This run uses the IHP SG13G2 PDK with a modified .lib file. The gates' delay, capacitance and power values were changed, so the results differ from those of the original IHP SG13G2. The other PDK files (.lef, .gds, wire RC) are unchanged.

### src/rtl/tile_writeback.sv
// Streams one 32x32 RGB565 tile from tile memory to a linear framebuffer over an
// Avalon-MM write master, buffering reads in a 4-entry FIFO to absorb slave stalls.
module tile_writeback #(
    parameter logic [31:0] FB_BASE   = 32'h0000_0000,
    parameter int unsigned FB_STRIDE = 1280
) (
    input  logic        clk,
    input  logic        reset,
    input  logic        start,
    input  logic [5:0]  tile_x,
    input  logic [5:0]  tile_y,
    input  logic        render_done,
    output logic [9:0]  tile_addr,
    input  logic [15:0] tile_data,
    output logic [31:0] avm_address,
    output logic        avm_write,
    output logic [15:0] avm_writedata,
    input  logic        avm_waitrequest,
    output logic        busy,
    output logic        done
);

    typedef enum logic [1:0] {IDLE, WAIT_TILE, STREAM, FINISH} state_t;

    localparam logic [31:0] ROW_PITCH  = 32'(FB_STRIDE);
    localparam logic [31:0] TILE_PITCH = 32'(FB_STRIDE * 32);

    state_t      state_q;
    logic [5:0]  tile_x_q, tile_y_q;
    logic [31:0] row_base_q, addr_q;
    logic [4:0]  col_q;
    logic [10:0] rd_cnt_q, wr_cnt_q;
    logic        inflight_q;
    logic [15:0] fifo_mem_q [4];
    logic [1:0]  fifo_wr_q, fifo_rd_q;
    logic [2:0]  fifo_cnt_q;
    logic [9:0]  tile_addr_q;
    logic        busy_q, done_q;

    logic [31:0] tile_base_d, row_base_d;
    logic        issue, push, pop;

    // Only the per-tile origin uses a multiply; it settles while waiting for the renderer.
    assign tile_base_d = FB_BASE + ({26'd0, tile_y_q} * TILE_PITCH) + {20'd0, tile_x_q, 6'd0};
    assign row_base_d  = row_base_q + ROW_PITCH;

    // Occupancy counts reads still in flight so a stalled slave can never overflow the FIFO.
    assign issue = (state_q == STREAM) && !rd_cnt_q[10] &&
                   ((fifo_cnt_q + 3'(inflight_q)) < 3'd4);
    assign push  = inflight_q;
    assign pop   = avm_write && !avm_waitrequest;

    assign avm_write     = (state_q == STREAM) && (fifo_cnt_q != 3'd0);
    assign avm_writedata = (fifo_cnt_q != 3'd0) ? fifo_mem_q[fifo_rd_q] : 16'd0;
    assign avm_address   = addr_q;
    assign tile_addr     = issue ? rd_cnt_q[9:0] : tile_addr_q;
    assign busy          = busy_q;
    assign done          = done_q;

    always_ff @(posedge clk) begin
        if (reset) begin
            state_q     <= IDLE;
            tile_x_q    <= 6'd0;
            tile_y_q    <= 6'd0;
            row_base_q  <= 32'd0;
            addr_q      <= 32'd0;
            col_q       <= 5'd0;
            rd_cnt_q    <= 11'd0;
            wr_cnt_q    <= 11'd0;
            inflight_q  <= 1'b0;
            fifo_wr_q   <= 2'd0;
            fifo_rd_q   <= 2'd0;
            fifo_cnt_q  <= 3'd0;
            tile_addr_q <= 10'd0;
            busy_q      <= 1'b0;
            done_q      <= 1'b0;
        end else begin
            done_q <= 1'b0;
            case (state_q)
                IDLE: begin
                    tile_addr_q <= 10'd0;
                    inflight_q  <= 1'b0;
                    fifo_wr_q   <= 2'd0;
                    fifo_rd_q   <= 2'd0;
                    fifo_cnt_q  <= 3'd0;
                    if (start) begin
                        tile_x_q <= tile_x;
                        tile_y_q <= tile_y;
                        busy_q   <= 1'b1;
                        state_q  <= WAIT_TILE;
                    end
                end
                WAIT_TILE: begin
                    row_base_q <= tile_base_d;
                    addr_q     <= tile_base_d;
                    col_q      <= 5'd0;
                    rd_cnt_q   <= 11'd0;
                    wr_cnt_q   <= 11'd0;
                    if (render_done) begin
                        state_q <= STREAM;
                    end
                end
                STREAM: begin
                    inflight_q <= issue;
                    if (issue) begin
                        tile_addr_q <= rd_cnt_q[9:0];
                        rd_cnt_q    <= rd_cnt_q + 11'd1;
                    end
                    if (push) begin
                        fifo_mem_q[fifo_wr_q] <= tile_data;
                        fifo_wr_q             <= fifo_wr_q + 2'd1;
                    end
                    fifo_cnt_q <= fifo_cnt_q + 3'(push) - 3'(pop);
                    if (pop) begin
                        fifo_rd_q <= fifo_rd_q + 2'd1;
                        wr_cnt_q  <= wr_cnt_q + 11'd1;
                        if (col_q == 5'd31) begin
                            row_base_q <= row_base_d;
                            addr_q     <= row_base_d;
                            col_q      <= 5'd0;
                        end else begin
                            addr_q <= addr_q + 32'd2;
                            col_q  <= col_q + 5'd1;
                        end
                        if (wr_cnt_q == 11'd1023) begin
                            done_q  <= 1'b1;
                            state_q <= FINISH;
                        end
                    end
                end
                FINISH: begin
                    busy_q  <= 1'b0;
                    state_q <= IDLE;
                end
                default: state_q <= IDLE;
            endcase
        end
    end

endmodule

### config.mk
export PLATFORM = ihp-sg13g2
export DESIGN_NAME = tile_writeback
export DESIGN_NICKNAME = d
export VERILOG_FILES = /design/src/rtl/tile_writeback.sv
export SDC_FILE = /design/constraint.sdc
export NUM_CORES = 1
export LEC_CHECK = 0
export BUFFER_PORTS_ARGS = -buffer_cell sg13g2_buf_4
export CAP_MARGIN = 20
export CORE_ASPECT_RATIO = 0.7
export CORE_MARGIN = 35
export CORE_UTILIZATION = 25
export DETAILED_ROUTE_END_ITERATION = 7
export GPL_ROUTABILITY_DRIVEN = 0
export LIB_FILES = /design/modified/sg13g2_stdcell_typ_1p20V_25C.lib
export PLACE_DENSITY = 0.43
export SYNTH_ARGS = -nofsm -noshare
export SYNTH_HDL_FRONTEND = slang
export SYNTH_SLANG_ARGS = --single-unit
### constraint.sdc
create_clock -name clk -period 2.37 [get_ports clk]
set_input_delay 0.474 -clock clk [delete_from_list [all_inputs] [get_ports clk]]
set_output_delay 0.474 -clock clk [all_outputs]
set_load 0.03 [all_outputs]
### ihp-sg13g2_excerpts/config.mk
# Some lines of ihp-sg13g2/config.mk
# The design's config.mk overrides what is set with ?=.
export DONT_USE_CELLS += \
sg13g2_lgcp_1 \
sg13g2_sighold \
sg13g2_slgcp_1 \
sg13g2_dfrbp_2
export MIN_ROUTING_LAYER    ?= Metal2
export MAX_ROUTING_LAYER    ?= Metal5
### ihp-sg13g2_excerpts/tech.lef
# Some lines of ihp-sg13g2/lef/sg13g2_tech.lef
LAYER Metal2
  TYPE ROUTING ;
  DIRECTION VERTICAL ;
  PITCH 0.48 ;
  WIDTH 0.20 ;
END Metal2
LAYER Metal3
  TYPE ROUTING ;
  DIRECTION HORIZONTAL ;
  PITCH 0.42 ;
  WIDTH 0.20 ;
END Metal3
LAYER Metal4
  TYPE ROUTING ;
  DIRECTION VERTICAL ;
  PITCH 0.48 ;
  WIDTH 0.20 ;
END Metal4
LAYER Metal5
  TYPE ROUTING ;
  DIRECTION HORIZONTAL ;
  PITCH 0.42 ;
  WIDTH 0.20 ;
END Metal5
# Some lines of ihp-sg13g2/lef/sg13g2_stdcell.lef
SITE CoreSite
  CLASS CORE ;
  SIZE 0.48 BY 3.78 ;
END CoreSite
### ihp-sg13g2_excerpts/setRC.tcl
# Some lines of ihp-sg13g2/setRC.tcl
# Resistance in kohm and capacitance in pF, per um of wire. Final timing uses extracted values instead.
set_layer_rc -layer Metal2 -resistance 2.53519E-03 -capacitance 1.69121E-04
set_layer_rc -layer Metal3 -resistance 1.54329E-03 -capacitance 1.82832E-04
set_layer_rc -layer Metal4 -resistance 6.31424E-04 -capacitance 1.66454E-04
set_layer_rc -layer Metal5 -resistance 6.84051E-04 -capacitance 8.57431E-05
set_wire_rc -signal -resistance 2.07259E-03 -capacitance 1.73072E-04
set_wire_rc -clock -resistance 2.48603E-03 -capacitance 1.44812E-04
### ihp-sg13g2_excerpts/modified/cells.lib
/* modified .lib: these are not the original PDK's values */
/* Excerpt of the modified library that the flow read. It holds, for a selection of cell families,
   the type with the most instances after synthesis of the first run. Some cells of the worst setup
   path after layout of the first run are included. Some of that path's arcs have their delay table,
   with only the index points near the path's slews and loads. Of an arc's conditions, only those
   that set its delay on the path are kept. Further tables are examples, with their first few index
   points only. Everything else is left out. */
/* /design/modified/sg13g2_stdcell_typ_1p20V_25C.lib (modified) */
library (sg13g2_stdcell_typ_1p20V_25C) {
  delay_model : table_lookup;
  capacitive_load_unit (1,pf);
  leakage_power_unit : "1pW";
  time_unit : "1ns";
  voltage_unit : "1V";
  nom_voltage : 1.2;
  power_lut_template (POWER_7x7ds1) {
    variable_1 : input_transition_time;
    variable_2 : total_output_net_capacitance;
  }
  lu_table_template (TIMING_DELAY_7x7ds1) {
    variable_1 : input_net_transition;
    variable_2 : total_output_net_capacitance;
  }
  power_lut_template (passive_POWER_7x1ds1) {
    variable_1 : input_transition_time;
  }
  cell (sg13g2_a21oi_1) {
    area : 9.072;
    cell_leakage_power : 128.214;
    pin (Y) {
      direction : "output";
      function : "!((A1*A2)+B1)";
      max_capacitance : 0.3;
      timing () {
        related_pin : "A1";
        timing_sense : negative_unate;
        timing_type : combinational;
        cell_rise (TIMING_DELAY_7x7ds1) {
          index_1 ("0.0186, 0.0966");
          index_2 ("0.001, 0.0234, 0.039");
          values ( \
            "0.0375282, 0.142962, 0.214989", \
            "0.0581182, 0.16893, 0.241295" \
          );
        }
      }
      internal_power () {
        related_pin : "B1";
        rise_power (POWER_7x7ds1) {
          index_1 ("0.0186, 0.0966, 0.174");
          index_2 ("0.001, 0.0234, 0.039");
          values ( \
            "0.00178587, 0.00214219, 0.00210932", \
            "0.00173854, 0.00194401, 0.00198226", \
            "0.00186117, 0.00188305, 0.00193043" \
          );
        }
      }
    }
    pin (A1) {
      direction : "input";
      capacitance : 0.00322489;
      rise_capacitance : 0.00319493;
      fall_capacitance : 0.00325485;
    }
    pin (A2) {
      direction : "input";
      capacitance : 0.00326295;
      rise_capacitance : 0.00331253;
      fall_capacitance : 0.00321338;
    }
    pin (B1) {
      direction : "input";
      capacitance : 0.00307977;
      rise_capacitance : 0.00315522;
      fall_capacitance : 0.00300434;
    }
  }
  cell (sg13g2_and2_1) {
    area : 9.072;
    cell_leakage_power : 279.348;
    pin (X) {
      direction : "output";
      function : "(A*B)";
      max_capacitance : 0.3;
      timing () {
        related_pin : "A";
        timing_sense : positive_unate;
        timing_type : combinational;
        cell_rise (TIMING_DELAY_7x7ds1) {
          index_1 ("0.0186, 0.0966");
          index_2 ("0.001, 0.0234, 0.039");
          values ( \
            "0.0835348, 0.170203, 0.225269", \
            "0.124094, 0.211989, 0.266959" \
          );
        }
      }
    }
    pin (A) {
      direction : "input";
      capacitance : 0.00269511;
      rise_capacitance : 0.00269703;
      fall_capacitance : 0.00269318;
    }
    pin (B) {
      direction : "input";
      capacitance : 0.00268829;
      rise_capacitance : 0.00274487;
      fall_capacitance : 0.0026317;
    }
  }
  cell (sg13g2_buf_1) {
    area : 7.2576;
    cell_leakage_power : 211.809;
    pin (X) {
      direction : "output";
      function : "A";
      max_capacitance : 0.3;
      timing () {
        related_pin : "A";
        timing_sense : positive_unate;
        timing_type : combinational;
        cell_fall (TIMING_DELAY_7x7ds1) {
          index_1 ("0.0966, 0.174");
          index_2 ("0.0234, 0.039, 0.0648");
          values ( \
            "0.143557, 0.178856, 0.23687", \
            "0.165099, 0.200507, 0.258676" \
          );
        }
      }
    }
    pin (A) {
      direction : "input";
      capacitance : 0.002535;
      rise_capacitance : 0.00256786;
      fall_capacitance : 0.00250214;
    }
  }
  cell (sg13g2_dfrbpq_1) {
    area : 48.9888;
    cell_leakage_power : 678.986;
    pin (Q) {
      direction : "output";
      function : "IQ";
      max_capacitance : 0.3;
      timing () {
        related_pin : "CLK";
        timing_sense : non_unate;
        timing_type : rising_edge;
        cell_rise (TIMING_DELAY_7x7ds1) {
          index_1 ("0.0186, 0.0966");
          index_2 ("0.0234, 0.039");
          values ( \
            "0.175029, 0.209249", \
            "0.205165, 0.239476" \
          );
        }
      }
    }
    pin (CLK) {
      direction : "input";
      capacitance : 0.00329592;
      rise_capacitance : 0.00353353;
      fall_capacitance : 0.00301871;
      internal_power () {
        rise_power (passive_POWER_7x1ds1) {
          index_1 ("0.0186, 0.0966, 0.174");
          values ( \
            "0.0108259, 0.0104473, 0.0104732" \
          );
        }
      }
    }
    pin (D) {
      direction : "input";
      capacitance : 0.00168935;
      rise_capacitance : 0.00167734;
      fall_capacitance : 0.00170137;
    }
    pin (RESET_B) {
      direction : "input";
      capacitance : 0.00605313;
      rise_capacitance : 0.00606494;
      fall_capacitance : 0.00604327;
    }
    ff (IQ,IQN) {
      clear : "RESET_B'";
      clocked_on : "CLK";
      next_state : "D";
    }
  }
  cell (sg13g2_inv_1) {
    area : 5.4432;
    cell_leakage_power : 125.376;
    pin (Y) {
      direction : "output";
      function : "!(A)";
      max_capacitance : 0.3;
      timing () {
        related_pin : "A";
        timing_sense : negative_unate;
        timing_type : combinational;
        cell_rise (TIMING_DELAY_7x7ds1) {
          index_1 ("0.0186, 0.0966");
          index_2 ("0.001, 0.0234, 0.039");
          values ( \
            "0.0220042, 0.0908397, 0.137107", \
            "0.0426217, 0.136296, 0.184406" \
          );
        }
      }
    }
    pin (A) {
      direction : "input";
      capacitance : 0.00329757;
      rise_capacitance : 0.00335708;
      fall_capacitance : 0.00323807;
    }
  }
  cell (sg13g2_mux2_1) {
    area : 18.144;
    cell_leakage_power : 394.142;
    pin (X) {
      direction : "output";
      function : "(!S*A0)+(S*A1)";
      max_capacitance : 0.3;
      timing () {
        related_pin : "S";
        timing_sense : negative_unate;
        timing_type : combinational;
        when : "(A0 * !A1)";
        cell_rise (TIMING_DELAY_7x7ds1) {
          index_1 ("0.0966, 0.174, 0.3294");
          index_2 ("0.001, 0.0234, 0.039");
          values ( \
            "0.135465, 0.19857, 0.238334", \
            "0.154311, 0.217393, 0.257085", \
            "0.181061, 0.2442, 0.283949" \
          );
        }
      }
      internal_power () {
        related_pin : "S";
        rise_power (POWER_7x7ds1) {
          index_1 ("0.0186, 0.0966");
          index_2 ("0.001, 0.0234, 0.039");
          values ( \
            "0.00825986, 0.00860621, 0.00863123", \
            "0.00817674, 0.00850552, 0.00855867" \
          );
        }
      }
    }
    pin (A0) {
      direction : "input";
      capacitance : 0.00367033;
      rise_capacitance : 0.00372637;
      fall_capacitance : 0.00361427;
    }
    pin (A1) {
      direction : "input";
      capacitance : 0.00380769;
      rise_capacitance : 0.00386351;
      fall_capacitance : 0.00375186;
    }
    pin (S) {
      direction : "input";
      capacitance : 0.00666641;
      rise_capacitance : 0.0067275;
      fall_capacitance : 0.00660532;
    }
  }
  cell (sg13g2_nand2_1) {
    area : 7.2576;
    cell_leakage_power : 151.929;
    pin (Y) {
      direction : "output";
      function : "!(A*B)";
      max_capacitance : 0.3;
    }
    pin (A) {
      direction : "input";
      capacitance : 0.00383829;
      rise_capacitance : 0.00389376;
      fall_capacitance : 0.00378281;
    }
    pin (B) {
      direction : "input";
      capacitance : 0.0039609;
      rise_capacitance : 0.00411772;
      fall_capacitance : 0.00380407;
    }
  }
  cell (sg13g2_nand3_1) {
    area : 9.072;
    pin (Y) {
      direction : "output";
      function : "!(A*B*C)";
      max_capacitance : 0.3;
      timing () {
        related_pin : "C";
        timing_sense : negative_unate;
        timing_type : combinational;
        cell_fall (TIMING_DELAY_7x7ds1) {
          index_1 ("0.0966, 0.174, 0.3294");
          index_2 ("0.001, 0.0234");
          values ( \
            "0.109419, 0.295367", \
            "0.131853, 0.330242", \
            "0.162689, 0.389966" \
          );
        }
      }
    }
    pin (A) {
      direction : "input";
      capacitance : 0.00383009;
      rise_capacitance : 0.00387793;
      fall_capacitance : 0.00378225;
    }
    pin (B) {
      direction : "input";
      capacitance : 0.00400262;
      rise_capacitance : 0.00414283;
      fall_capacitance : 0.00386241;
    }
    pin (C) {
      direction : "input";
      capacitance : 0.0039623;
      rise_capacitance : 0.00412333;
      fall_capacitance : 0.00380126;
    }
  }
  cell (sg13g2_nor2_1) {
    area : 7.2576;
    cell_leakage_power : 146.775;
    pin (Y) {
      direction : "output";
      function : "!(A+B)";
      max_capacitance : 0.3;
      timing () {
        related_pin : "A";
        timing_sense : negative_unate;
        timing_type : combinational;
        cell_rise (TIMING_DELAY_7x7ds1) {
          index_1 ("0.0186, 0.0966");
          index_2 ("0.001, 0.0234");
          values ( \
            "0.0318804, 0.131417", \
            "0.0498641, 0.15507" \
          );
        }
      }
    }
    pin (A) {
      direction : "input";
      capacitance : 0.00340556;
      rise_capacitance : 0.00337364;
      fall_capacitance : 0.00343748;
    }
    pin (B) {
      direction : "input";
      capacitance : 0.00326935;
      rise_capacitance : 0.0033519;
      fall_capacitance : 0.00318678;
    }
  }
  cell (sg13g2_o21ai_1) {
    area : 9.072;
    cell_leakage_power : 233.018;
    pin (Y) {
      direction : "output";
      function : "!((A1+A2)*B1)";
      max_capacitance : 0.3;
      timing () {
        related_pin : "A1";
        timing_sense : negative_unate;
        timing_type : combinational;
        cell_rise (TIMING_DELAY_7x7ds1) {
          index_1 ("0.0186, 0.0966");
          index_2 ("0.001, 0.0234");
          values ( \
            "0.0501311, 0.16772", \
            "0.0715112, 0.192024" \
          );
        }
      }
    }
    pin (A1) {
      direction : "input";
      capacitance : 0.00418072;
      rise_capacitance : 0.00429558;
      fall_capacitance : 0.00406586;
    }
    pin (A2) {
      direction : "input";
      capacitance : 0.00414234;
      rise_capacitance : 0.00437415;
      fall_capacitance : 0.00391054;
    }
    pin (B1) {
      direction : "input";
      capacitance : 0.00397994;
      rise_capacitance : 0.00409153;
      fall_capacitance : 0.00386835;
    }
  }
  cell (sg13g2_or2_1) {
    area : 9.072;
    cell_leakage_power : 225.194;
    pin (X) {
      direction : "output";
      function : "(A+B)";
      max_capacitance : 0.3;
    }
    pin (A) {
      direction : "input";
      capacitance : 0.00232062;
      rise_capacitance : 0.00231174;
      fall_capacitance : 0.0023295;
    }
    pin (B) {
      direction : "input";
      capacitance : 0.00215929;
      rise_capacitance : 0.00220802;
      fall_capacitance : 0.00211055;
    }
  }
  cell (sg13g2_or3_1) {
    area : 12.7008;
    pin (X) {
      direction : "output";
      function : "(A+B+C)";
      max_capacitance : 0.3;
      timing () {
        related_pin : "C";
        timing_sense : positive_unate;
        timing_type : combinational;
        cell_fall (TIMING_DELAY_7x7ds1) {
          index_1 ("0.0186, 0.0966");
          index_2 ("0.0234, 0.039");
          values ( \
            "0.222958, 0.268664", \
            "0.257844, 0.303189" \
          );
        }
      }
    }
    pin (A) {
      direction : "input";
      capacitance : 0.00243858;
      rise_capacitance : 0.00244852;
      fall_capacitance : 0.00242864;
    }
    pin (B) {
      direction : "input";
      capacitance : 0.00237597;
      rise_capacitance : 0.00241052;
      fall_capacitance : 0.00234143;
    }
    pin (C) {
      direction : "input";
      capacitance : 0.0022589;
      rise_capacitance : 0.00234943;
      fall_capacitance : 0.00216837;
    }
  }
  cell (sg13g2_tiehi) {
    area : 7.2576;
    cell_leakage_power : 64.4534;
    pin (L_HI) {
      direction : "output";
      function : "1";
    }
  }
  cell (sg13g2_xnor2_1) {
    area : 14.5152;
    cell_leakage_power : 393.429;
    pin (Y) {
      direction : "output";
      function : "!(A^B)";
      max_capacitance : 0.3;
      timing () {
        related_pin : "B";
        timing_sense : positive_unate;
        timing_type : combinational;
        when : "A";
        cell_fall (TIMING_DELAY_7x7ds1) {
          index_1 ("0.0966, 0.174");
          index_2 ("0.001, 0.0234");
          values ( \
            "0.091483, 0.173906", \
            "0.109778, 0.19322" \
          );
        }
      }
    }
    pin (A) {
      direction : "input";
      capacitance : 0.00562179;
      rise_capacitance : 0.00565498;
      fall_capacitance : 0.0055886;
    }
    pin (B) {
      direction : "input";
      capacitance : 0.00508831;
      rise_capacitance : 0.00510961;
      fall_capacitance : 0.00506701;
    }
  }
}
# results with the modified .lib
Yosys cells after proc, flatten, opt, wreduce, memory -nomap -nowiden

Memory sizes are Yosys's and may differ from the RTL's. A register that Yosys moved wholly into a read port is not among the register bits.
Cells that the tools add are included.

Register bits after elaboration: 125
Memories kept: 1
Logic and storage cells: 98
Latch bits: 0
Memory bits (read-only): 0
Memory bits (writable): 64
Output and inout bits: 61

$lt $le $gt $ge: 1
Reductions and logical operators: 20
Bitwise logic cells: 2
Add/sub/neg operators: 10
Shifts and indexed selects: 0
Eq/ne operators: 12
Div/mod/pow operators: 0
Muxes and demuxes: 36
Multiply operators: 1

Memory list:

| memory     | words | bits a word | read ports | clocked after Yosys merged registers in | write ports | line | RTL |
|---|---|---|---|---|---|---|---|
| fifo_mem_q | 4     | 16          | 1          | 1                                       | 1           | 34   | `logic [15:0] fifo_mem_q [4];` |

Operators with widths:

| operator                                               | number |
|---|---|
| two-way mux 32 bit                                     | 4 |
| case mux 32 bit (2 select lines)                       | 2 |
| case mux 11 bit (2 select lines)                       | 2 |
| adder 32 x 11 -> 32 bit (second input constant)        | 1 |
| adder 32 x 2 -> 32 bit (second input constant)         | 1 |
| adder 22 x 12 -> 23 bit                                | 1 |
| adder 11 x 1 -> 11 bit (second input constant)         | 2 |
| two-way mux 11 bit                                     | 2 |
| case mux 10 bit (2 select lines)                       | 1 |
| two-way mux 16 bit                                     | 1 |
| two-way mux 2 bit                                      | 8 |
| AND reduction 2 bit                                    | 6 |
| equality test 11 x 10 -> 1 bit (second input constant) | 1 |
| two-way mux 10 bit                                     | 1 |
| two-way mux 5 bit                                      | 2 |
| inequality test 2 bit (second input constant)          | 5 |
| case mux 5 bit (2 select lines)                        | 1 |
| multiplier 6 x 3 -> 9 bit (second input constant)      | 1 |
| case mux 2 bit (2 select lines)                        | 2 |
| case mux 2 bit (4 select lines)                        | 1 |
| two-way mux 1 bit                                      | 6 |
| case mux 3 bit (2 select lines)                        | 1 |
| nonzero test 2 bit                                     | 3 |
| adder 5 x 1 -> 5 bit (second input constant)           | 1 |
| other kinds (17)                                       | 26 |

Logic depth before layout (Yosys ltp)

Gate-level depths: netlist of the first run.

Depth after elaboration: 7
Depth in mapped cells: 11
Mapped depth without buffers: 6

Worst setup path before layout of the first run

OpenSTA, ideal clock, no wires.

Kind: register to output
From: register (tool-made name)
To: output port avm_writedata[10]
Path slack: 549 ps
Stages on the path, launching flop included: 5
Arrival time: 1,347 ps
Path through: dfrbpq_1 buf_1 buf_1 mux4_1 nor2b_1

RTL lines:

| item      | line | RTL |
|---|---|---|
| to (decl) | 17   | `output logic [15:0] avm_writedata,` |

Worst setup path in the final report of the first run

From: register fifo_cnt_q[1]
To: output port tile_addr[8]

Cells in the longest elaborated chain, start to end: 4

RTL lines:

| item                   | line | RTL |
|---|---|---|
| from (decl)            | 36   | `logic [2:0] fifo_cnt_q;` |
| from (signal assigned) | 113  | `fifo_cnt_q <= fifo_cnt_q + 3'(push) - 3'(pop);` |
| adder 3 x 1 -> 3 bit   | 49   | `((fifo_cnt_q + 3'(inflight_q)) < 3'd4);` |
| < comparator 3 bit     | 49   |  |
| logical AND 1 bit      | 48   | `assign issue = (state_q == STREAM) && !rd_cnt_q[10] &&` |
| two-way mux 10 bit     | -    |  |
| to (decl)              | 13   | `output logic [9:0] tile_addr,` |

Every way passes these cells.

The excerpt's cells in the synthesized netlist of the first run

Instances and area:

| library cell     | number | area of all instances (µm²) |
|---|---|---|
| dfrbpq_1         | 185    | 9,062.9 |
| a21oi_1          | 105    | 952.6 |
| nand2_1          | 88     | 638.7 |
| nor2_1           | 87     | 631.4 |
| mux2_1           | 81     | 1,469.7 |
| buf_1            | 78     | 566.1 |
| o21ai_1          | 63     | 571.5 |
| inv_1            | 38     | 206.8 |
| nand3_1          | 31     | 281.2 |
| xnor2_1          | 29     | 420.9 |
| and2_1           | 19     | 172.4 |
| or2_1            | 8      | 72.6 |
| or3_1            | 4      | 50.8 |
| tiehi            | 1      | 7.3 |
| other types (22) | 260    | 3,355.7 |
| total            | 1,077  | 18,460.5 |

Slew, load and delay along the final worst setup path of the first run

With extracted wires. A load is pins plus wire; the timer also models wire resistance, so a delay can differ from the table's value at that load.

Kind: register to output
Clock arrival at the launching flip-flop: 0.3070 ns

Arc by arc:

| library cell | timing arc | edges        | wire delay to the input (ns) | input transition (ns) | load (pF) | cell delay (ns) |
|---|---|---|---|---|---|---|
| dfrbpq_1     | CLK -> Q   | rise -> rise | 0.0000                       | 0.0235                | 0.0304    | 0.1922 |
| nand3_1      | C -> Y     | rise -> fall | 0.0003                       | 0.1019                | 0.0064    | 0.1557 |
| xnor2_1      | B -> Y     | fall -> fall | 0.0001                       | 0.1082                | 0.0120    | 0.1346 |
| or3_1        | C -> X     | fall -> fall | 0.0002                       | 0.0800                | 0.0341    | 0.2812 |
| buf_1        | A -> X     | fall -> fall | 0.0007                       | 0.1490                | 0.0553    | 0.2292 |
| mux2_1       | S -> X     | fall -> rise | 0.0017                       | 0.1778                | 0.0117    | 0.1850 |
| buf_4        | A -> X     | rise -> rise | 0.0001                       | 0.0570                | 0.0401    | 0.1240 |

Arrival time: 1.6135 ns
Data required time: 1.8960 ns
Path slack: 0.2825 ns

# results with the modified .lib
==> results of run 1 <==
[sequential cells by signal, indices dropped and copies added (netlist names), 3 cells and up, named ones only]
name / flops
tile_y_q: 6
tile_addr_q: 10
tile_x_q: 6
rd_cnt_q: 11
row_base_q: 26
wr_cnt_q: 11
fifo_mem_q: 64
fifo_cnt_q: 3
avm_address: 32
col_q: 5
[metrics by stage]
step                area (um^2)  power [mW]  cells
floorplan                 19800        4.60   1261
global placement          21100        4.77   1359
detailed placement        21100        4.77   1359
CTS                       23400        7.92   1415
global route              23400        8.11   1415
finish                    23400        7.85   1415
[worst min-delay path, delay by kind of cell, from the launching register on]
family          cells  cell delay, ps
flops               1             150
compound gates      1              40
simple gates        1              20
[routing by layer]
| layer | vias up | part of all wire [%] | track usage [%] |
|---|---|---|---|
| Metal4 | 0 | 1.0 | 0 |
| Metal5 | - | 0 | 0 |
| Metal3 | 74 | 49 | 9.14 |
| Metal2 | 3825 | 50 | 10.8 |
| Metal1 | 4444 | - | - |
[path summary, 6_finish.rpt]
check	from	endpoint	slack, ps	depth (start not counted)
min	rd_cnt_q[10]$_SDFFE_PP0P_	rd_cnt_q[10]$_SDFFE_PP0P_	230	2
min reg2reg	rd_cnt_q[10]$_SDFFE_PP0P_	rd_cnt_q[10]$_SDFFE_PP0P_	230	2
max reg2reg	row_base_q[12]$_SDFFE_PP0P_	avm_address[26]$_SDFFE_PP0P_	500	7
max	fifo_cnt_q[1]$_SDFFE_PP0P_	tile_addr[8]	280	6
[power groups by stage]
stage / logic (mW) / clock network, mW / registers (mW)
global placement: 0.415 / 0 / 4.35
floorplan: 0.267 / 0 / 4.34
global route: 0.468 / 3.32 / 4.33
finish: 0.411 / 3.12 / 4.32
detailed placement: 0.413 / 0 / 4.35
CTS: 0.416 / 3.18 / 4.32
[kinds of logic (layout without fill, tap and decap cells)]
group	Yosys count	count (layout)	synth area share, %
AOI/OAI and AO/OA	226	226	12.1
xor gates and xnor gates	42	42	3.30
buffers and inverters	134	288	5.30
DFF	185	185	49.1
muxes	98	98	11.4
other	1	185	0.0393
and+or+nand+nor	391	391	18.8
[layout make-up]
| class | instances | share of cell area [%] |
|---|---|---|
| flip-flops and latches | 185 | 38.7 |
| clock buffers | 49 | 9.50 |
| inverters | 38 | 0.884 |
| multi-input cells | 757 | 36.0 |
| repair buffers | 194 | 9.04 |
| tie cells | 185 | 5.74 |
| clock inverters | 7 | 0.163 |
[cell usage after synthesis (26+ instances only)]
cell,n,share of area [%]
dfrbpq_1,185,49
a21oi_1,105,5.2
nand2_1,88,3.5
nor2_1,87,3.4
mux2_1,81,8.0
buf_1,78,3.1
o21ai_1,63,3.1
nor3_1,44,2.2
inv_1,38,1.1
nand3_1,31,1.5
xnor2_1,29,2.3
a22oi_1,26,1.5
==> summary.txt, run 1 <==
outcome = complete, but fails checks
failing checks = fanout limit
drt pass-1 iters = 4
total grt overflow = 0
syn avg cell area = 17.1 um^2
Clock Pin Slew Worst Setup and Hold Paths = 20 ps
Worst Clk Skew = 6.43 ps
register area = 9060 um^2
wl on Metal2 = 22.1 mm
post-synthesis sequential area ratio = 49.1%
most frequent cells in the layout = 185 x dfrbpq_1, 185 x tiehi, 105 x a21oi_1, 94 x buf_4, 94 x buf_1
Metal3 routed WL = 22.0 mm
sw frac = 21.5%
Top delay family on crit path = simple AND/OR/NAND/NOR gates
initial antenna violation count = 0
drt drc = 0
Hold Worst Slack = 232 ps
Layout fillers = 4,731
share of cells above drive strength 1 = 11.0%
Clock Sink Count = 185
synthesis-stage register bit count = 185
Metal4 WL = 443 um
Netlist cell types = 36
vias = 8,343
yosys synthesis warning count = 1
Cells after Synth = 1,077
clock latency on the worst-skew pair = 310 ps
Die Area = 117,000 um^2
CP startpoint kind = flip-flop
Hold Buf Count CTS = 0
Largest stage delay, worst path = 280 ps
Placement Setup Slack = 428 ps
vias in the first global route = 9,060
Setup Viol. Count Final = 0
Crit Path Max Fanout = 7
antenna viol nets, final = 0
Buf/Inv on CP = 2
CP Data Arrival Time = 1610 ps
slowest CP cell = or3_1
core footprint = 72,400 um^2
Synth Flop Type = dfrbpq_1
hold crit path type = flip-flop to flip-flop
VDD IR-drop max = 0.00644 V
Final Max Slew Viols = 0
crit path cell chain = nand3_1, xnor2_1, or3_1, buf_1, mux2_1, buf_4
actual slew at the worst max-slew pin = 503 ps
switching pwr = 1.69 mW
Seq pwr share = 55.1%
Syn-to-layout area delta = 26.8%
Die Y-Extent = 297 um
multi-input logic area = 8420 um^2
Antenna Cells = 0
Pint = 6.16 mW
postcts setup bufs = 0
global-route wire length before repair = 66.7 mm
H-tree depth = 5
Via-to-Cell Ratio = 5.90
final hold vios = 0
fin crit share = 88.1%
Max Cap Viol = 0
Final Util = 32.3%
Mapped Area = 18,500 um^2
io pins = 94
clk buf depth = 3
max-fanout violation count = 1
CP endpoint kind = primary output
Die W = 395 um
CTS tree = built
Rows = 59
max_slew headroom = 79.9%
power density cells = 335 nW/um^2
critical path class = flip-flop to primary output
Clock Root Buffer = buf_16
routed wire length = 44.5 mm
hpwl dp = 34.6 mm
Comb pwr share = 5.2%
Critical Path RT = 1900 ps
final net count = 1,443
Gates resized, CTS repair = 0
largest net degree at the start of global routing = 17
static leakage = 3700 nW
min cycle time layout = 2090 ps
initial core utilization = 25.5%
Max Clock Freq = 0.479 GHz
Clk pwr share = 39.7%
TNS Setup = 0 ps
PortBufs = 93
CTS Buf Count = 49
unrepaired setup endpoints after global routing = no
worst setup margin = 283 ps
routed len/inst = 31.5 um
tap cells = 0
DRT iter0 DRCs = 305
Total GRT Usage = 4.95%
Power figures use the tool's default switching activity.
==> run 2: changes to the inputs <==
--- a/config.mk
+++ b/config.mk
@@ -13,6 +13,7 @@
 export DETAILED_ROUTE_END_ITERATION = 7
 export GPL_ROUTABILITY_DRIVEN = 0
 export LIB_FILES = /design/modified/sg13g2_stdcell_typ_1p20V_25C.lib
+export MAX_ROUTING_LAYER = Metal4
 export PLACE_DENSITY = 0.43
 export SYNTH_ARGS = -nofsm -noshare
 export SYNTH_HDL_FRONTEND = slang
==> constraint.sdc (replaced) <==
create_clock -name clk -period 2.37 [get_ports clk]
set_input_delay 0.3555 -clock clk [delete_from_list [all_inputs] [get_ports clk]]
set_output_delay 0.3555 -clock clk [all_outputs]
set_load 0.03 [all_outputs]
# results with the modified .lib
==> summary.txt, run 2 (synthesis gave the netlist of run 1 again) <==
outcome = complete, but fails checks (unchanged)
failing checks = fanout limit (unchanged)
crit path cell chain = nand2b_1, buf_2, or3_1, buf_2, mux2_1, buf_4 (was nand3_1, xnor2_1, or3_1, buf_1, mux2_1, buf_4)
Max Cap Viol = 0 (unchanged)
CP endpoint kind = primary output (unchanged)
largest net degree at the start of global routing = 17 (unchanged)
PortBufs = 93 (unchanged)
VDD IR-drop max = 0.00598 V (was 0.00644 V)
Setup Viol. Count Final = 0 (unchanged)
core footprint = 72,400 um^2 (unchanged)
Clock Root Buffer = buf_16 (unchanged)
hold crit path type = primary input to flip-flop (was flip-flop to flip-flop)
max_slew headroom = 75.8% (was 79.9%)
Total GRT Usage = 6.83% (was 4.95%)
drt drc = 0 (unchanged)
DRT iter0 DRCs = 327 (was 305)
Final Util = 32.4% (was 32.3%)
Critical Path RT = 2010 ps (was 1900 ps)
hpwl dp = 34.9 mm (was 34.6 mm)
power density cells = 335 nW/um^2 (about the same)
Largest stage delay, worst path = 320 ps (was 280 ps)
antenna viol nets, final = 0 (unchanged)
unrepaired setup endpoints after global routing = no (unchanged)
slowest CP cell = or3_1 (unchanged)
Power, Total = 7.85 mW (about the same)
CP startpoint kind = flip-flop (unchanged)
largest reg by FF count = fifo_mem_q (unchanged)
Max Clock Freq = 0.488 GHz (was 0.479 GHz)
Die Area = 117,000 um^2 (unchanged)
H-tree depth = 5 (unchanged)
Rows = 59 (unchanged)
Placement Setup Slack = 453 ps (was 428 ps)
Via-to-Cell Ratio = 5.83 (was 5.90)
min cycle time layout = 2050 ps (was 2090 ps)
share of cells above drive strength 1 = 11.2% (was 11.0%)
drt pass-1 iters = 4 (unchanged)
final net count = 1,445 (was 1,443)
multi-input logic area = 8410 um^2 (was 8420 um^2)
routed len/inst = 31.4 um (was 31.5 um)
io pins = 94 (unchanged)
routed wire length = 44.5 mm (about the same)
max reg flops = 64 (unchanged)
initial antenna violation count = 0 (unchanged)
TNS Setup = 0 ps (unchanged)
Clock Sink Count = 185 (unchanged)
most frequent cells in the layout = 185 x dfrbpq_1, 185 x tiehi, 105 x a21oi_1, 95 x buf_4, 92 x buf_1 (was 185 x dfrbpq_1, 185 x tiehi, 105 x a21oi_1, 94 x buf_4, 94 x buf_1)
total grt overflow = 0 (unchanged)
worst setup margin = 321 ps (was 283 ps)
fin crit share = 86.5% (was 88.1%)
static leakage = 3700 nW (about the same)
Final Max Slew Viols = 0 (unchanged)
CTS tree = built (unchanged)
register area = 9060 um^2 (unchanged)
initial core utilization = 25.5% (unchanged)
Hold Buf Count CTS = 0 (unchanged)
critical path class = flip-flop to primary output (unchanged)
Layout fillers = 4,748 (was 4,731)
global-route wire length before repair = 66.8 mm (was 66.7 mm)
clock latency on the worst-skew pair = 310 ps (about the same)
vias = 8,258 (was 8,343)
max-fanout violation count = 1 (unchanged)
postcts setup bufs = 0 (unchanged)
final hold vios = 0 (unchanged)
CTS Buf Count = 49 (unchanged)
Antenna Cells = 0 (unchanged)
Die Y-Extent = 297 um (unchanged)
Die W = 395 um (unchanged)
vias in the first global route = 9,194 (was 9,060)
CP Data Arrival Time = 1690 ps (was 1610 ps)
Crit Path Max Fanout = 8 (was 7)
Gates resized, CTS repair = 0 (unchanged)
CP dominant cell by count = buf_2
clk buf depth = 3 (unchanged)
Syn-to-layout area delta = 27.0% (was 26.8%)
actual slew at the worst max-slew pin = 606 ps (was 503 ps)
placed cells = 1,361 (was 1,359)
Clock Pin Slew Worst Setup and Hold Paths = 20 ps (about the same)
Non-Filler Instances = 1,417 (was 1,415)
Worst Clk Skew = 8.18 ps (was 6.43 ps)
tap cells = 0 (unchanged)
==> run 2: cell types whose count changed in the layout (fill, tap and decap cells not counted), sizes merged <==
cell / before / now
buf: 243 / 245
==> run 2: critical path: cells and delay by family (launching register included) <==
kind	cells	cell delay [ps]
flip-flops	1	200
AND/OR/NAND/NOR	2	520
multiplexers	1	170
buffers and inverters	3	490
==> run 2: worst paths after layout <==
check / cells past startpoint / slack (ps) / startpoint / end
setup / recovery: 6 / 320 / state_q[0]$_SDFFE_PP0P_ / tile_addr[5]
hold / removal: 2 / 200 / reset / row_base_q[22]$_SDFFE_PP0P_
setup reg to reg: 7 / 440 / state_q[0]$_SDFFE_PP0P_ / avm_address[27]$_SDFFE_PP0P_
hold reg to reg: 2 / 240 / wr_cnt_q[7]$_SDFFE_PP0P_ / wr_cnt_q[7]$_SDFFE_PP0P_
==> run 2: cell type report <==
cell class	instances	area share (%)
inverters	38	0.882
clock inverters	7	0.163
repair buffers	196	9.20
flip-flops and latches	185	38.7
clock buffers	49	9.48
multi-input cells	757	35.9
tie cells	185	5.73
==> run 2: per-layer routing <==
| metal | GRT usage, % | up-vias | wire [um] |
|---|---|---|---|
| Metal1 | - | 4450 | - |
| Metal2 | 10.6 | 3769 | 22000 |
| Metal3 | 9.28 | 39 | 22300 |
| Metal4 | 0 | 0 | 223 |
| Metal5 | - | - | 0 |
==> run 2: through the flow <==
stage                     hold WS (ps)  cell area (um^2)
after floorplan                    213             19800
after global placement             231             21200
after detailed placement           236             21200
after CTS                          157             23400
after global routing               158             23400
final                              200             23400
==> run 2: where the power goes <==
group          switching [mW]  internal [mW]
registers              0.0637           4.26
logic                   0.286          0.126
clock network            1.34           1.78
==> run 3: changes to the inputs <==
--- a/config.mk
+++ b/config.mk
@@ -5,6 +5,7 @@
 export SDC_FILE = /design/constraint.sdc
 export NUM_CORES = 1
 export LEC_CHECK = 0
+export ABC_AREA = 1
 export BUFFER_PORTS_ARGS = -buffer_cell sg13g2_buf_4
 export CAP_MARGIN = 20
 export CORE_ASPECT_RATIO = 0.7
# results with the modified .lib
==> summary.txt, run 3 <==
share of cells above drive strength 1 = 11.2% (about the same)
Crit Path Max Fanout = 5 (was 8)
final net count = 1,654 (was 1,445)
Setup Viol. Count Final = 0 (unchanged)
static leakage = 3530 nW (was 3700 nW)
hold crit path type = primary input to flip-flop (unchanged)
drt pass-1 iters = 4 (unchanged)
CP Data Arrival Time = 2290 ps (was 1690 ps)
Antenna Cells = 0 (unchanged)
Cells after Synth = 1,254 (was 1,077)
CP startpoint kind = flip-flop (unchanged)
tap cells = 0 (unchanged)
Hold Worst Slack = 190 ps (was 200 ps)
Clock Sink Count = 185 (unchanged)
total grt overflow = 0 (unchanged)
CP endpoint kind = flip-flop (was primary output)
Hold Buf Count CTS = 0 (unchanged)
TNS Setup = 0 ps (unchanged)
initial antenna violation count = 0 (unchanged)
post-synthesis sequential area ratio = 50.6% (was 49.1%)
Synth top cells by count = 246 x nor2_1, 222 x a21oi_1, 203 x inv_1, 185 x dfrbpq_1, 91 x o21ai_1 (was 185 x dfrbpq_1, 105 x a21oi_1, 88 x nand2_1, 87 x nor2_1, 81 x mux2_1)
io pins = 94 (unchanged)
Die W = 390 um (was 395 um)
failing checks = fanout limit (unchanged)
Critical Path RT = 2590 ps (was 2010 ps)
top-count cell post-synth = nor2_1 (was dfrbpq_1)
routed wire length = 39.7 mm (was 44.5 mm)
crit path capture = avm_address[31]$_SDFFE_PP0P_ (was tile_addr[5])
Total GRT Usage = 6.32% (was 6.83%)
Clk pwr share = 33.3% (was 39.7%)
CTS tree = built (unchanged)
Die Area = 115,000 um^2 (was 117,000 um^2)
Max Clock Freq = 0.482 GHz (was 0.488 GHz)
Reg2Reg Launch Point = row_base_q[8]$_SDFFE_PP0P_ (was state_q[0]$_SDFFE_PP0P_)
Worst Clk Skew = 8.93 ps (was 8.18 ps)
H-tree depth = 5 (unchanged)
antenna viol nets, final = 0 (unchanged)
hpwl dp = 31.5 mm (was 34.9 mm)
most frequent cells in the layout = 246 x nor2_1, 222 x a21oi_1, 210 x inv_1, 185 x dfrbpq_1, 185 x tiehi (was 185 x dfrbpq_1, 185 x tiehi, 105 x a21oi_1, 95 x buf_4, 92 x buf_1)
Final Max Slew Viols = 0 (unchanged)
Worst Reg-to-Reg Cells = 18 (was 7)
critical path class = flip-flop to flip-flop (was flip-flop to primary output)
worst reg2reg endpoint = avm_address[31]$_SDFFE_PP0P_ (was avm_address[27]$_SDFFE_PP0P_)
Seq pwr share = 51.7% (was 55.0%)
vias in the first global route = 9,437 (was 9,194)
Netlist cell types = 30 (was 36)
global-route wire length before repair = 61.3 mm (was 66.8 mm)
top cells by area, synth = dfrbpq_1 51%, a21oi_1 11%, nor2_1 10% (was dfrbpq_1 49%, mux2_1 8.0%, a21oi_1 5.2%)
Comb pwr share = 15.0% (was 5.2%)
yosys synthesis warning count = 1 (unchanged)
area leader, netlist = dfrbpq_1 (unchanged)
Syn-to-layout area delta = 29.3% (was 27.0%)
area share of the largest cell type after synthesis = 50.6% (was 49.1%)
min cycle time layout = 2070 ps (was 2050 ps)
power density cells = 405 nW/um^2 (was 335 nW/um^2)
Worst Setup SP = row_base_q[8]$_SDFFE_PP0P_ (was state_q[0]$_SDFFE_PP0P_)
Clock Root Buffer = buf_16 (unchanged)
switching pwr = 2.56 mW (was 1.69 mW)
Rows = 58 (was 59)
Reg2Reg Setup Slack = 300 ps (was 440 ps)
clk buf depth = 3 (unchanged)
routed len/inst = 24.4 um (was 31.4 um)
fin crit share = 87.5% (was 86.5%)
CTS Buf Count = 49 (unchanged)
Max Cap Viol = 0 (unchanged)
initial core utilization = 25.6% (was 25.5%)
Die Y-Extent = 294 um (was 297 um)
max reg flops = 64 (unchanged)
core footprint = 70,100 um^2 (was 72,400 um^2)
Via-to-Cell Ratio = 5.31 (was 5.83)
most common cell after layout, fill and taps aside = nor2_1
drt drc = 0 (unchanged)
Clock Pin Slew Worst Setup and Hold Paths = 20 ps (about the same)
largest reg by FF count = fifo_mem_q (unchanged)
DRT iter0 DRCs = 234 (was 327)
PortBufs = 93 (unchanged)
vias = 8,636 (was 8,258)
max_slew headroom = 83.9% (was 75.8%)
syn avg cell area = 14.3 um^2 (was 17.1 um^2)
max-fanout violation count = 1 (unchanged)
VDD IR-drop max = 0.0111 V (was 0.00598 V)
Pint = 6.82 mW (was 6.16 mW)
outcome = complete, but fails checks (unchanged)
Synth Flop Type = dfrbpq_1 (unchanged)
largest net degree at the start of global routing = 17 (unchanged)
clock latency on the worst-skew pair = 310 ps (about the same)
unrepaired setup endpoints after global routing = no (unchanged)
sw frac = 27.3% (was 21.5%)
synthesis-stage register bit count = 185 (unchanged)
final hold vios = 0 (unchanged)
Mapped Area = 17,900 um^2 (was 18,500 um^2)
actual slew at the worst max-slew pin = 403 ps (was 606 ps)
run 3: cell type report:
cell class	instances	area, um^2
clock buffers	49	2220
flip-flops and latches	185	9060
repair buffers	202	2160
fillers	4654	46900
tie cells	185	1340
clock inverters	7	38.1
multi-input cells	784	7150
inverters	214	1180
run 3: cells by family (layout without fill, tap and decap cells):
group | count (synthesis) | count (layout) | share of synthesized area, %
AO/OA/AOI/OAI | 346 | 346 | 18.1
AND/OR/NAND/NOR | 414 | 414 | 19.8
multiplexers | 3 | 3 | 0.304
buffers and inverters | 284 | 472 | 9.47
other | 1 | 185 | 0.0405
flip-flops | 185 | 185 | 50.6
XOR/XNOR | 21 | 21 | 1.70
run 3: worst max-delay path: stages, from the launching register on:
cell	delay [ps]
dfrbpq_1	180
a21oi_2	100
nor4_2	140
inv_2	80
nor4_2	130
inv_2	80
nor4_2	140
inv_2	80
nor4_2	130
inv_2	80
nor4_2	170
nand2_2	180
nor4_2	130
a21oi_1	80
nor3_1	120
a21oi_1	80
nor2_2	50
nor2b_2	30
nor2b_2	30
run 3: stage by stage:
step                utilization, %  cell area, um^2  instances  power, mW  setup slack, ps
global route                  33.1            23200       1626       9.84             25.9
CTS                           33.0            23200       1625       9.50              234
detailed placement            29.8            20900       1569       6.33              250
floorplan                        -            19300       1438       5.78              405
finish                        33.1            23200       1626       9.38              297
global placement              29.8            20900       1569       6.33              313
run 3: repair_timing:
action                                  CTS  global route
setup buffers                             0             1
gates resized for setup                   0             0
endpoints found under the hold margin     0             0
endpoints found under the setup margin    0             1
run 3: layer usage:
layer | share of wire [%] | global-route usage (%) | routed length (um) | up-vias
Metal4 | 0.81 | 0 | 321 | 0
Metal3 | 49 | 8.25 | 19300 | 53
Metal1 | - | - | - | 4791
Metal5 | 0 | - | 0 | -
Metal2 | 51 | 10.2 | 20100 | 3792
run 3: worst min path at each step:
stage          cells past startpoint                     start                  endpoint
6_report                           3                 tile_y[2]  tile_y_q[2]$_SDFFE_PP0P_
5_1_grt                            3                 tile_y[2]  tile_y_q[2]$_SDFFE_PP0P_
4_1_cts                            3                 tile_y[2]  tile_y_q[2]$_SDFFE_PP0P_
3_5_place_dp                       2  wr_cnt_q[3]$_SDFFE_PP0P_  wr_cnt_q[3]$_SDFFE_PP0P_
3_3_place_gp                       2  wr_cnt_q[3]$_SDFFE_PP0P_  wr_cnt_q[3]$_SDFFE_PP0P_
2_1_floorplan                      2     col_q[3]$_SDFFE_PP0P_     col_q[3]$_SDFFE_PP0P_
run 3: power by group through the flow:
stage	combinational (mW)	clock, mW	sequential [mW]
floorplan	0.884	0	4.90
global placement	1.44	0	4.89
detailed placement	1.44	0	4.89
CTS	1.44	3.20	4.86
global route	1.61	3.34	4.89
finish	1.41	3.12	4.85
